==> src/rtl/dmem_pkg.sv <==
// Shared types and constants for the data-memory arbiter slice.
// The command struct is sized by DMEM_ADDR_W/DMEM_DATA_W; the arbiter parameters default to them.
package dmem_pkg;

    localparam int DMEM_ADDR_W  = 8;
    localparam int DMEM_DATA_W  = 8;
    localparam int STARVE_CNT_W = 4;

    typedef enum logic {
        PORT_CPU  = 1'b0,
        PORT_HOST = 1'b1
    } port_id_e;

    typedef struct packed {
        logic                   we;
        logic [DMEM_ADDR_W-1:0] addr;
        logic [DMEM_DATA_W-1:0] wdata;
    } mem_cmd_t;

    // Ownership of the read currently in the memory pipeline.
    typedef struct packed {
        logic     valid;
        port_id_e port;
    } rsp_tag_t;

endpackage

==> src/rtl/dmem_starve_ctr.sv <==
// Saturating count of arbitrations the host has lost in a row; raises force_host at the limit.
module dmem_starve_ctr
    import dmem_pkg::*;
#(
    parameter int STARVE_LIMIT = 4
) (
    input  logic                    clk_i,
    input  logic                    rst_ni,
    input  logic                    host_elig_i,
    input  logic                    host_win_i,
    output logic                    force_host_o,
    output logic [STARVE_CNT_W-1:0] wait_cnt_o
);

    localparam logic [STARVE_CNT_W-1:0] LIMIT = STARVE_CNT_W'(STARVE_LIMIT);

    logic [STARVE_CNT_W-1:0] cnt_q, cnt_d;

    assign force_host_o = host_elig_i && (cnt_q == LIMIT);
    assign wait_cnt_o   = cnt_q;

    // A withdrawn or idle host request leaves the count untouched.
    always_comb begin
        cnt_d = cnt_q;
        if (host_win_i) begin
            cnt_d = '0;
        end else if (host_elig_i && (cnt_q != LIMIT)) begin
            cnt_d = cnt_q + STARVE_CNT_W'(1);
        end
    end

    always_ff @(posedge clk_i or negedge rst_ni) begin
        if (!rst_ni) begin
            cnt_q <= '0;
        end else begin
            cnt_q <= cnt_d;
        end
    end

endmodule

==> src/rtl/dmem_arbiter.sv <==
// Two-port arbiter in front of the single-port data memory: cpu has fixed priority,
// the host is guaranteed service after STARVE_LIMIT lost arbitrations.
module dmem_arbiter
    import dmem_pkg::*;
#(
    parameter int ADDR_W       = DMEM_ADDR_W,
    parameter int DATA_W       = DMEM_DATA_W,
    parameter int STARVE_LIMIT = 4
) (
    input  logic              clk,
    input  logic              reset,
    input  logic              cpu_req,
    input  logic              cpu_we,
    input  logic [ADDR_W-1:0] cpu_addr,
    input  logic [DATA_W-1:0] cpu_wdata,
    output logic              cpu_gnt,
    output logic              cpu_rvalid,
    input  logic              host_req,
    input  logic              host_we,
    input  logic [ADDR_W-1:0] host_addr,
    input  logic [DATA_W-1:0] host_wdata,
    output logic              host_gnt,
    output logic              host_rvalid,
    output logic [DATA_W-1:0] rdata,
    output logic              mem_en,
    output logic              mem_we,
    output logic [ADDR_W-1:0] mem_addr,
    output logic [DATA_W-1:0] mem_wdata,
    input  logic [DATA_W-1:0] mem_rdata
);

    // Handshake: a requester holds req with a stable command until it sees gnt, a one-cycle pulse
    // in the cycle its command is on the memory bus; dropping req before gnt withdraws the request.
    logic                    cpu_elig, host_elig;
    logic                    force_host, host_win, cpu_win, any_win;
    logic [STARVE_CNT_W-1:0] wait_cnt;
    mem_cmd_t                cpu_cmd, host_cmd, win_cmd;

    logic                    cpu_gnt_q, host_gnt_q;
    logic                    mem_en_q, mem_we_q;
    logic [ADDR_W-1:0]       mem_addr_q;
    logic [DATA_W-1:0]       mem_wdata_q;
    rsp_tag_t                tag_q, tag_d;

    // A request being granted this cycle was already served; it only competes again next cycle.
    assign cpu_elig  = cpu_req  && !cpu_gnt_q;
    assign host_elig = host_req && !host_gnt_q;

    assign host_win = force_host || (host_elig && !cpu_elig);
    assign cpu_win  = cpu_elig && !host_win;
    assign any_win  = cpu_win || host_win;

    assign cpu_cmd  = '{we: cpu_we,  addr: cpu_addr,  wdata: cpu_wdata};
    assign host_cmd = '{we: host_we, addr: host_addr, wdata: host_wdata};
    assign win_cmd  = host_win ? host_cmd : cpu_cmd;

    dmem_starve_ctr #(
        .STARVE_LIMIT (STARVE_LIMIT)
    ) u_starve (
        .clk_i        (clk),
        .rst_ni       (reset),
        .host_elig_i  (host_elig),
        .host_win_i   (host_win),
        .force_host_o (force_host),
        .wait_cnt_o   (wait_cnt)
    );

    // The read issued this cycle returns next cycle; remember which port owns it.
    assign tag_d = '{valid: mem_en_q && !mem_we_q,
                     port:  host_gnt_q ? PORT_HOST : PORT_CPU};

    always_ff @(posedge clk or negedge reset) begin
        if (!reset) begin
            cpu_gnt_q   <= 1'b0;
            host_gnt_q  <= 1'b0;
            mem_en_q    <= 1'b0;
            mem_we_q    <= 1'b0;
            mem_addr_q  <= '0;
            mem_wdata_q <= '0;
            tag_q       <= '0;
        end else begin
            cpu_gnt_q  <= cpu_win;
            host_gnt_q <= host_win;
            mem_en_q   <= any_win;
            mem_we_q   <= any_win && win_cmd.we;
            if (any_win) begin
                mem_addr_q  <= win_cmd.addr;
                mem_wdata_q <= win_cmd.wdata;
            end
            tag_q <= tag_d;
        end
    end

    assign cpu_gnt     = cpu_gnt_q;
    assign host_gnt    = host_gnt_q;
    assign mem_en      = mem_en_q;
    assign mem_we      = mem_we_q;
    assign mem_addr    = mem_addr_q;
    assign mem_wdata   = mem_wdata_q;
    assign cpu_rvalid  = tag_q.valid && (tag_q.port == PORT_CPU);
    assign host_rvalid = tag_q.valid && (tag_q.port == PORT_HOST);
    assign rdata       = mem_rdata;

endmodule

==> config.mk <==
export PLATFORM = ihp-sg13g2
export DESIGN_NAME = dmem_arbiter
export DESIGN_NICKNAME = d
export VERILOG_FILES = /design/src/rtl/dmem_pkg.sv /design/src/rtl/dmem_starve_ctr.sv /design/src/rtl/dmem_arbiter.sv
export SDC_FILE = /design/constraint.sdc
export NUM_CORES = 1
export LEC_CHECK = 0
export ABC_CLOCK_PERIOD_IN_PS = 2200
export BUFFER_PORTS_ARGS = -buffer_cell sg13g2_buf_2
export CAP_MARGIN = 20
export CORE_AREA = 18 18 84 94
export DETAILED_ROUTE_END_ITERATION = 16
export DIE_AREA = 0 0 102 112
export PLACE_DENSITY = 0.84
export RECOVER_POWER = 25
export SLEW_MARGIN = 15
export SYNTH_ARGS = -nofsm -noshare
export SYNTH_HDL_FRONTEND = slang
export SYNTH_SLANG_ARGS = --single-unit
==> constraint.sdc <==
create_clock -name clk -period 2.2 [get_ports clk]
set_input_delay 0.11 -clock clk [delete_from_list [all_inputs] [get_ports clk]]
set_output_delay 0.11 -clock clk [all_outputs]
set_load 0.005 [all_outputs]
After elaboration in Yosys (flattened, before gate mapping)
Index checks and enable logic that the tools add are counted.
- output and inout bits: 30
- register bits: 26
- $add $sub $neg: 1
- multiplexer cells: 4
- equality and inequality tests: 2
- reductions and logical operators: 18
- bitwise operators: 1
- operators with widths (kind ; number):
    17-bit two-way mux ; 1
    1-bit logical AND ; 10
    4-bit two-way mux ; 2
    1-bit zero test ; 5
    4-bit by 1-bit adder with 4-bit output, second input constant ; 1
    4-bit by 3-bit equality test with 1-bit output, second input constant ; 1
    4-bit by 3-bit inequality test with 1-bit output, second input constant ; 1
    1-bit logical OR ; 2
    2-bit nonzero test ; 1
    1-bit two-way mux ; 1
    1-bit inverter ; 1

Logic depth before layout (Yosys ltp)
Gate-level depths: netlist of the first run.
- depth in word-level cells: 9
- mapped depth: 6
- depth with buffers taken out: 4

By module
Synthesis of the first run repeated with hierarchy kept, for this count alone.
- cells, all modules: 114
- area, all modules: 2118.6 sq um
- by module, submodules not included (module ; cells each ; area each (sq um) ; times used ; seq. area each (sq um)):
    dmem_arbiter ; 94 ; 1768.4 ; 1 ; 1077.8
    dmem_starve_ctr ; 20 ; 350.2 ; 1 ; 196.0

Worst setup path before layout of the first run
OpenSTA, ideal clock, no wires.
- path kind: reg-to-reg
- start point: register u_starve.cnt_q[2] (netlist: u_starve.wait_cnt_o[2])
- end point: register mem_addr_q[1] (netlist: mem_addr[1])
- stages on the path, launching flop included: 6
- setup slack: 1.286 ns
- buffers on the path: 1
- arrival: 0.776 ns
- cell sequence: dfrbpq_1 -> nor2b_2 -> and2_2 -> a21oi_2 -> buf_8 -> a221oi_1
- word-level cells in the longest chain between the ends: 6
- ends and longest elaborated chain (item ; line ; text):
    from (decl) ; dmem_starve_ctr.sv:17 ; logic [STARVE_CNT_W-1:0] cnt_q, cnt_d;
    from (signal assigned) ; dmem_starve_ctr.sv:36 ; cnt_q <= cnt_d;
    4-bit by 3-bit equality test with 1-bit output ; dmem_starve_ctr.sv:19 ; assign force_host_o = host_elig_i && (cnt_q == LIMIT);
    1-bit logical AND ; dmem_starve_ctr.sv:19 ;
    1-bit logical OR ; dmem_arbiter.sv:49 ; assign host_win = force_host || (host_elig && !cpu_elig);
    1-bit zero test ; dmem_arbiter.sv:50 ; assign cpu_win = cpu_elig && !host_win;
    1-bit logical AND ; dmem_arbiter.sv:50 ;
    net cpu_win ; dmem_arbiter.sv:35 ; logic force_host, host_win, cpu_win, any_win;
    1-bit logical OR ; dmem_arbiter.sv:51 ; assign any_win = cpu_win || host_win;
    to (signal assigned) ; dmem_arbiter.sv:87 ; mem_addr_q <= win_cmd.addr;
    to (decl) ; dmem_arbiter.sv:41 ; logic [ADDR_W-1:0] mem_addr_q;
The timed path passes the listed nets, and every way through them passes these cells.
A chain may end at the register's enable or synchronous reset.

Worst setup path after layout of the first run
- start point: register cpu_gnt_q (netlist: cpu_gnt)
- end point: register mem_we_q (netlist: mem_we)
- word-level cells in the longest chain between the ends: 9
- ends and longest elaborated chain (item ; line ; text):
    from (decl) ; dmem_arbiter.sv:39 ; logic cpu_gnt_q, host_gnt_q;
    from (signal assigned) ; dmem_arbiter.sv:82 ; cpu_gnt_q <= cpu_win;
    1-bit zero test (*) ; dmem_arbiter.sv:46 ; assign cpu_elig = cpu_req && !cpu_gnt_q;
    1-bit logical AND (*) ; dmem_arbiter.sv:46 ;
    1-bit zero test ; dmem_arbiter.sv:49 ;
    1-bit logical AND ; dmem_arbiter.sv:49 ;
    1-bit logical OR ; dmem_arbiter.sv:49 ;
    1-bit zero test ; dmem_arbiter.sv:50 ;
    1-bit logical AND ; dmem_arbiter.sv:50 ;
    1-bit logical OR ; dmem_arbiter.sv:51 ;
    1-bit logical AND (*) ; dmem_arbiter.sv:85 ; mem_we_q <= any_win && win_cmd.we;
    to (signal assigned) ; dmem_arbiter.sv:85 ;
    to (decl) ; dmem_arbiter.sv:40 ; logic mem_en_q, mem_we_q;
Mark *: on every way between the ends. The rest lies on a longest branch, timed or not.

==> results of run 1 <==
## per-layer routing
layer   routed length [µm]  up-vias  share of wire  GRT usage
Metal5                   0        -              0          0
Metal4                  28        0         0.0056   0.000873
Metal3                2000        8           0.40     0.0869
Metal2                2970      448           0.59      0.175
Metal1                   -      590              -          -
## report_power, final
| group | internal (mW) | switching (mW) |
|---|---|---|
| sequential | 0.699 | 0.0250 |
| combinational | 0.0746 | 0.0690 |
| clock | 0.0867 | 0.0975 |
| total | 0.860 | 0.192 |
## critical path: stages, from the launching register on
cell      delay (ns)
dfrbpq_1        0.19
nand2b_1        0.25
a21oi_2         0.19
buf_1           0.16
buf_1           0.19
a21o_1          0.14
## worst min path at each step
stage                    to         start  depth (start not counted)  slack, ns
6_report       mem_wdata[7]  cpu_wdata[7]                          3       0.09
5_1_grt         mem_addr[6]   cpu_addr[6]                          3       0.08
4_1_cts         mem_addr[0]  host_addr[0]                          3       0.08
3_5_place_dp       rdata[4]  mem_rdata[4]                          0       0.22
3_3_place_gp       rdata[4]  mem_rdata[4]                          0       0.22
2_1_floorplan       cpu_gnt         reset                          0       0.21
## cell families after synthesis
kind of cell,Yosys count,synth area share
AO/OA/AOI/OAI,27,0.154
buffers and inverters,48,0.141
flip-flops,26,0.561
AND/OR/NAND/NOR,37,0.144
## sequential cells by signal, indices dropped and copies added (netlist names)
name,flops
mem_we,1
u_starve.wait_cnt_o,4
mem_addr,8
host_gnt,1
tag_q,2
mem_wdata,8
cpu_gnt,1
mem_en,1
## final cells by class
| cell class | instances | area (µm²) |
|---|---|---|
| Clock buffer | 5 | 72.6 |
| Sequential cell | 26 | 1270 |
| Fill cell | 263 | 1890 |
| Timing Repair Buffer | 70 | 613 |
| Multi-Input combinational cell | 64 | 677 |
| Clock inverter | 2 | 10.9 |
| Inverter | 35 | 191 |
## synth_stat cells, types with 2 or more instances
| master | count | area (µm²) |
|---|---|---|
| a21o_1 | 2 | 25.4 |
| a21oi_1 | 2 | 18.1 |
| a21oi_2 | 2 | 29.0 |
| a221oi_1 | 16 | 232 |
| buf_1 | 8 | 58.1 |
| buf_2 | 2 | 18.1 |
| buf_4 | 2 | 29.0 |
| dfrbpq_1 | 26 | 1270 |
| inv_1 | 35 | 191 |
| nand2_1 | 2 | 14.5 |
| nand2b_1 | 4 | 36.3 |
| nor2_1 | 16 | 116 |
| nor2_2 | 2 | 21.8 |
| nor2b_1 | 2 | 18.1 |
| nor2b_2 | 2 | 25.4 |
| nor3_1 | 3 | 27.2 |
| o21ai_1 | 5 | 45.4 |
## through the flow
| stage | cell area (µm²) | power (mW) | utilization |
|---|---|---|---|
| 6_report | 2840 | 1.05 | 0.601 |
| 5_1_grt | 2840 | 1.09 | 0.601 |
| 4_1_cts | 2840 | 1.06 | 0.601 |
| 3_5_place_dp | 2760 | 0.877 | 0.584 |
| 3_3_place_gp | 2760 | 0.873 | 0.584 |
| 2_1_floorplan | 2270 | 0.796 | - |
==> results.txt, run 1 <==
Outcome -> finished clean
Pwr/cell area -> 371 nW/µm²
First-pass GRT wire length -> 7.63 mm
Register bit total from synthesis -> 26
P&R area growth vs syn -> 25.0%
Top_reg_cell synth -> dfrbpq_1
Setup repair after global routing missed its margin -> false
Critical path peak fanout -> 8
Tap cell count -> 0
Post-Syn Area -> 2270 µm²
Most common cell after layout, fill and taps aside -> buf_2
Slew at the pin closest to its max-slew limit -> 0.250 ns
Number of hold buffers added after CTS -> 0
Pin count of the biggest net entering global routing -> 9
Number of ports placed on the die boundary -> 76
Slew headroom -> 0.900
Resize count post-CTS -> 0
Setup crit start kind -> flop
Number of global-route vias before repair -> 1116
Placed insts -> 195
Starting DRC count in detailed routing -> 55
IR Drop Worst-Case VDD -> 3.41 mV
Final worst-path setup slack -> 0.968 ns
GP Congestion -> 0.551
Clock slew at the register clock pins of the worst setup and hold paths -> 0.05 ns
Mean Syn Cell Area -> 16.4 µm²
Dpl hpwl -> 4.17 mm
Kind of path behind the tightest hold check -> primary input to flop
Clock latency of the later-clocked register in the worst-skew pair -> 0.20 ns
Critical path start-end classification -> flop to flop
Yosys Warn Count -> 1
Reg2Reg Launch Point -> cpu_gnt
Initial core utilization -> 0.481
Sum Neg Setup Slack -> 0 ns
Critical path endpoint -> mem_we
Post-Route WL -> 5.00 mm
Arrival @ worst endpoint -> 1.31 ns
Total CTS buffers -> 5
Remaining design rule violation count -> 0
Worst Path Required -> 2.28 ns
Fin. max-slew vios -> 0
Number of antenna violations at the first check in global routing -> 0
Port-buffer cells -> 59
Number of diodes -> 0
Post-layout instance count excluding filler cells -> 202
Leakage power -> 131 nW
Drt pass-1 iters -> 4
CP Launch Point -> cpu_gnt
Highest Clock Rate -> 0.812 GHz
Depth of the most critical reg-to-reg path -> 5
Minimum period implied by the final worst setup slack -> 1.23 ns
Number of distinct library cells after synthesis -> 24
Number of H-tree levels -> 2
Post-Synthesis Cells -> 138
Fraction of layout cells with a size suffix above 1 -> 0.356
Fin nets -> 248
CTS sink count -> 26
Worst slack, placed -> 1.00 ns
Share of synthesized area occupied by flip-flops and latches -> 0.561
Hold violation count in the final report -> 0
Critical Path End Type -> flop
Placement Rows -> 19
Post-CTS repair timing setup buffer count -> 0
Vias per inst -> 5.18
Global route total overflow -> 0
Post-route fraction of the period consumed by the critical path -> 0.560
Routed length per instance -> 24.7 µm
Commonest cells after routing, fill and taps aside -> buf_2, inv_1, dfrbpq_1
Clock root cell -> buf_4
Maximum buffer depth of the clock tree -> 2
Max Clock Skew -> 0.00401 ns
Antenna violation net count after detailed routing -> 0
Via Count -> 1046
Hold Worst Slack -> 0.0868 ns
Reg2reg end -> mem_we
TritonCTS clock tree -> built
Total core area -> 4720 µm²
Die width -> 102 µm
Y dimension of the die -> 112 µm
Max-cap violations -> 0
Pins over their fanout limit -> 0
Die outline area -> 11400 µm²
Global Route Usage Sum -> 0.0623
Number of nets in the synthesized netlist -> 184
Final setup violating endpoints -> 0
Worst reg2reg setup slack -> 0.97 ns
Note: power is estimated with default switching activity, not from simulation.
==> run 2, diff against run 1 <==
ABC_AREA = 1   (was default)
ABC_CLOCK_PERIOD_IN_PS = 1100   (was 2200)
CORE_AREA = 18 18 92 102   (was 18 18 84 94)
DIE_AREA = 0 0 110 120   (was 0 0 102 112)
PLACE_DENSITY = 0.75   (was 0.84)
clock period = 1.1 ns   (was 2.2 ns; I/O delays follow)
==> results.txt, run 2 <==
TritonCTS clock tree -> built
Pins over their fanout limit -> 0
Leakage power -> 188 nW
GP Congestion -> 0.526
Commonest cells after routing, fill and taps aside -> buf_2, nand3_1, nand2_1
Portion of synthesized cell area occupied by the leading cell type -> 0.527
Global route total overflow -> 0
Max Clock Skew -> 0.00661 ns
Yosys top cell by area -> dfrbpq_1
Placement Rows -> 21
Number of nets in the synthesized netlist -> 203
Worst reg2reg setup slack -> 0.13 ns
Final setup violating endpoints -> 0
Y dimension of the die -> 120 µm
Top cells by area in the synthesized netlist -> dfrbpq_1, nand3_1, nand2_1, nor2b_1, nand2_2
Arrival @ worst endpoint -> 1.05 ns
Starting DRC count in detailed routing -> 51
Mean Syn Cell Area -> 15.4 µm²
Dpl hpwl -> 4.19 mm
Kind of path behind the tightest hold check -> primary input to flop
Tap cell count -> 0
Setup repair after global routing missed its margin -> false
Register bit total from synthesis -> 26
Critical Path End Type -> flop
Worst Path Required -> 1.18 ns
Placed cell area -> 2960 µm²
Number of distinct library cells after synthesis -> 18
Number of hold buffers added after CTS -> 0
Final Power -> 2.44 mW
Family with the most delay on the worst path -> simple AND/OR/NAND/NOR gates
Most common cell after layout, fill and taps aside -> buf_2
P&R area growth vs syn -> 25.7%
Total CTS buffers -> 5
CTS sink count -> 26
Routed length per instance -> 22.5 µm
Sum of buffers and inverters on the critical path -> 2
Post-CTS repair timing setup buffer count -> 0
Post-Syn Area -> 2420 µm²
Post-Route WL -> 5.10 mm
Hold Worst Slack -> 0.0430 ns
Master of the slowest instance on the critical path -> dfrbpq_1
Critical path, cell by cell -> inv_2, nor2_2, nand2_1, nand2_2, nand2_2, buf_1, nand2_2, nand3_1
Post-route fraction of the period consumed by the critical path -> 0.880
Remaining design rule violation count -> 0
Global Route Usage Sum -> 0.0564
Setup crit start kind -> flop
Slew headroom -> 0.905
Worst slack, placed -> 0.128 ns
Port-buffer cells -> 59
Number of antenna violations at the first check in global routing -> 0
Fin. max-slew vios -> 0
Startpoint of the tightest hold check path -> host_addr[0]
Drt pass-1 iters -> 4
Post-Layout Inst Area -> 3040 µm²
Maximum buffer depth of the clock tree -> 2
Most used standard cells in the synthesized netlist -> nand3_1, nand2_1, dfrbpq_1
Post-layout instance count excluding filler cells -> 226
Max-cap violations -> 0
Vias per inst -> 5.06
Outcome -> finished clean
CP dominant cell by count -> nand2_2
Via Count -> 1143
Most repeated cell in the gate-level netlist after synthesis -> nand3_1
Fin nets -> 272
Number of H-tree levels -> 2
Top_reg_cell synth -> dfrbpq_1
Destination of the worst hold path -> mem_addr[0]
Antenna violation net count after detailed routing -> 0
Clock latency of the later-clocked register in the worst-skew pair -> 0.20 ns
Sum Neg Setup Slack -> 0 ns
Highest Clock Rate -> 1.03 GHz
Share of synthesized area occupied by flip-flops and latches -> 0.527
Hold violation count in the final report -> 0
Resize count post-CTS -> 0
Core utilization of the finished layout -> 0.522
Fraction of layout cells with a size suffix above 1 -> 0.372
IR Drop Worst-Case VDD -> 8.14 mV
Depth of the most critical reg-to-reg path -> 8
Clock slew at the register clock pins of the worst setup and hold paths -> 0.05 ns
Total core area -> 5830 µm²
Number of diodes -> 0
Die width -> 110 µm
Reg2reg end -> mem_addr[1]
Initial core utilization -> 0.415
Die outline area -> 13200 µm²
Final worst-path setup slack -> 0.132 ns
Placed insts -> 219
Number of ports placed on the die boundary -> 76
Yosys Warn Count -> 1
Reg2Reg Launch Point -> u_starve.wait_cnt_o[2]
Critical path peak fanout -> 8
Number of global-route vias before repair -> 1288
Pin count of the biggest net entering global routing -> 9
Minimum period implied by the final worst setup slack -> 0.968 ns
Hold Path Cell Cnt -> 3
Slew at the pin closest to its max-slew limit -> 0.237 ns
Clock root cell -> buf_4
Maximum cell stage delay along the critical path -> 0.21 ns
First-pass GRT wire length -> 7.91 mm
Critical path start-end classification -> flop to flop
Pwr/cell area -> 801 nW/µm²
Post-Synthesis Cells -> 157
run 2: report_power, final:
group	internal, mW	switching [mW]	total, mW
clock network	0.173	0.199	0.373
registers	1.51	0.0681	1.58
logic	0.241	0.241	0.481
total	1.93	0.508	2.44
run 2: worst max path at each step:
stage / from / endpoint / slack (ns) / depth (start not counted)
floorplan: u_starve.wait_cnt_o[2] / mem_addr[4] / 0.27 / 8
detailed placement: u_starve.wait_cnt_o[1] / mem_addr[1] / 0.13 / 7
CTS: u_starve.wait_cnt_o[2] / mem_addr[1] / 0.12 / 8
global placement: u_starve.wait_cnt_o[2] / mem_addr[1] / 0.19 / 8
global route: u_starve.wait_cnt_o[1] / mem_addr[1] / 0.03 / 7
finish: u_starve.wait_cnt_o[2] / mem_addr[1] / 0.13 / 8
run 2: layer usage:
| metal | global-route usage | part of all wire | wire (µm) |
|---|---|---|---|
| Metal4 | 0.00113 | 0.0026 | 13 |
| Metal2 | 0.142 | 0.54 | 2780 |
| Metal3 | 0.0898 | 0.45 | 2310 |
| Metal5 | 0 | 0 | 0 |
run 2: tightest hold or removal path: cells and delay by family:
family | cells | cell delay, ns
simple gates | 2 | 0.10
buf+inv | 1 | 0.06
run 2: kinds of logic (layout without fill, tap and decap cells):
kind of cell	Yosys count	after routing	share of synthesized area
simple gates	106	106	0.391
buf+inv	23	92	0.0728
xor+xnor	1	1	0.00600
compound gates	1	1	0.00375
flops	26	26	0.527
run 2: final cells by class:
type / instances / area, µm²
Clock buffer: 5 / 72.6
Clock inverter: 2 / 10.9
Fill cell: 357 / 2790
Inverter: 8 / 47.2
Multi-Input combinational cell: 108 / 969
Sequential cell: 26 / 1270
Timing Repair Buffer: 77 / 668
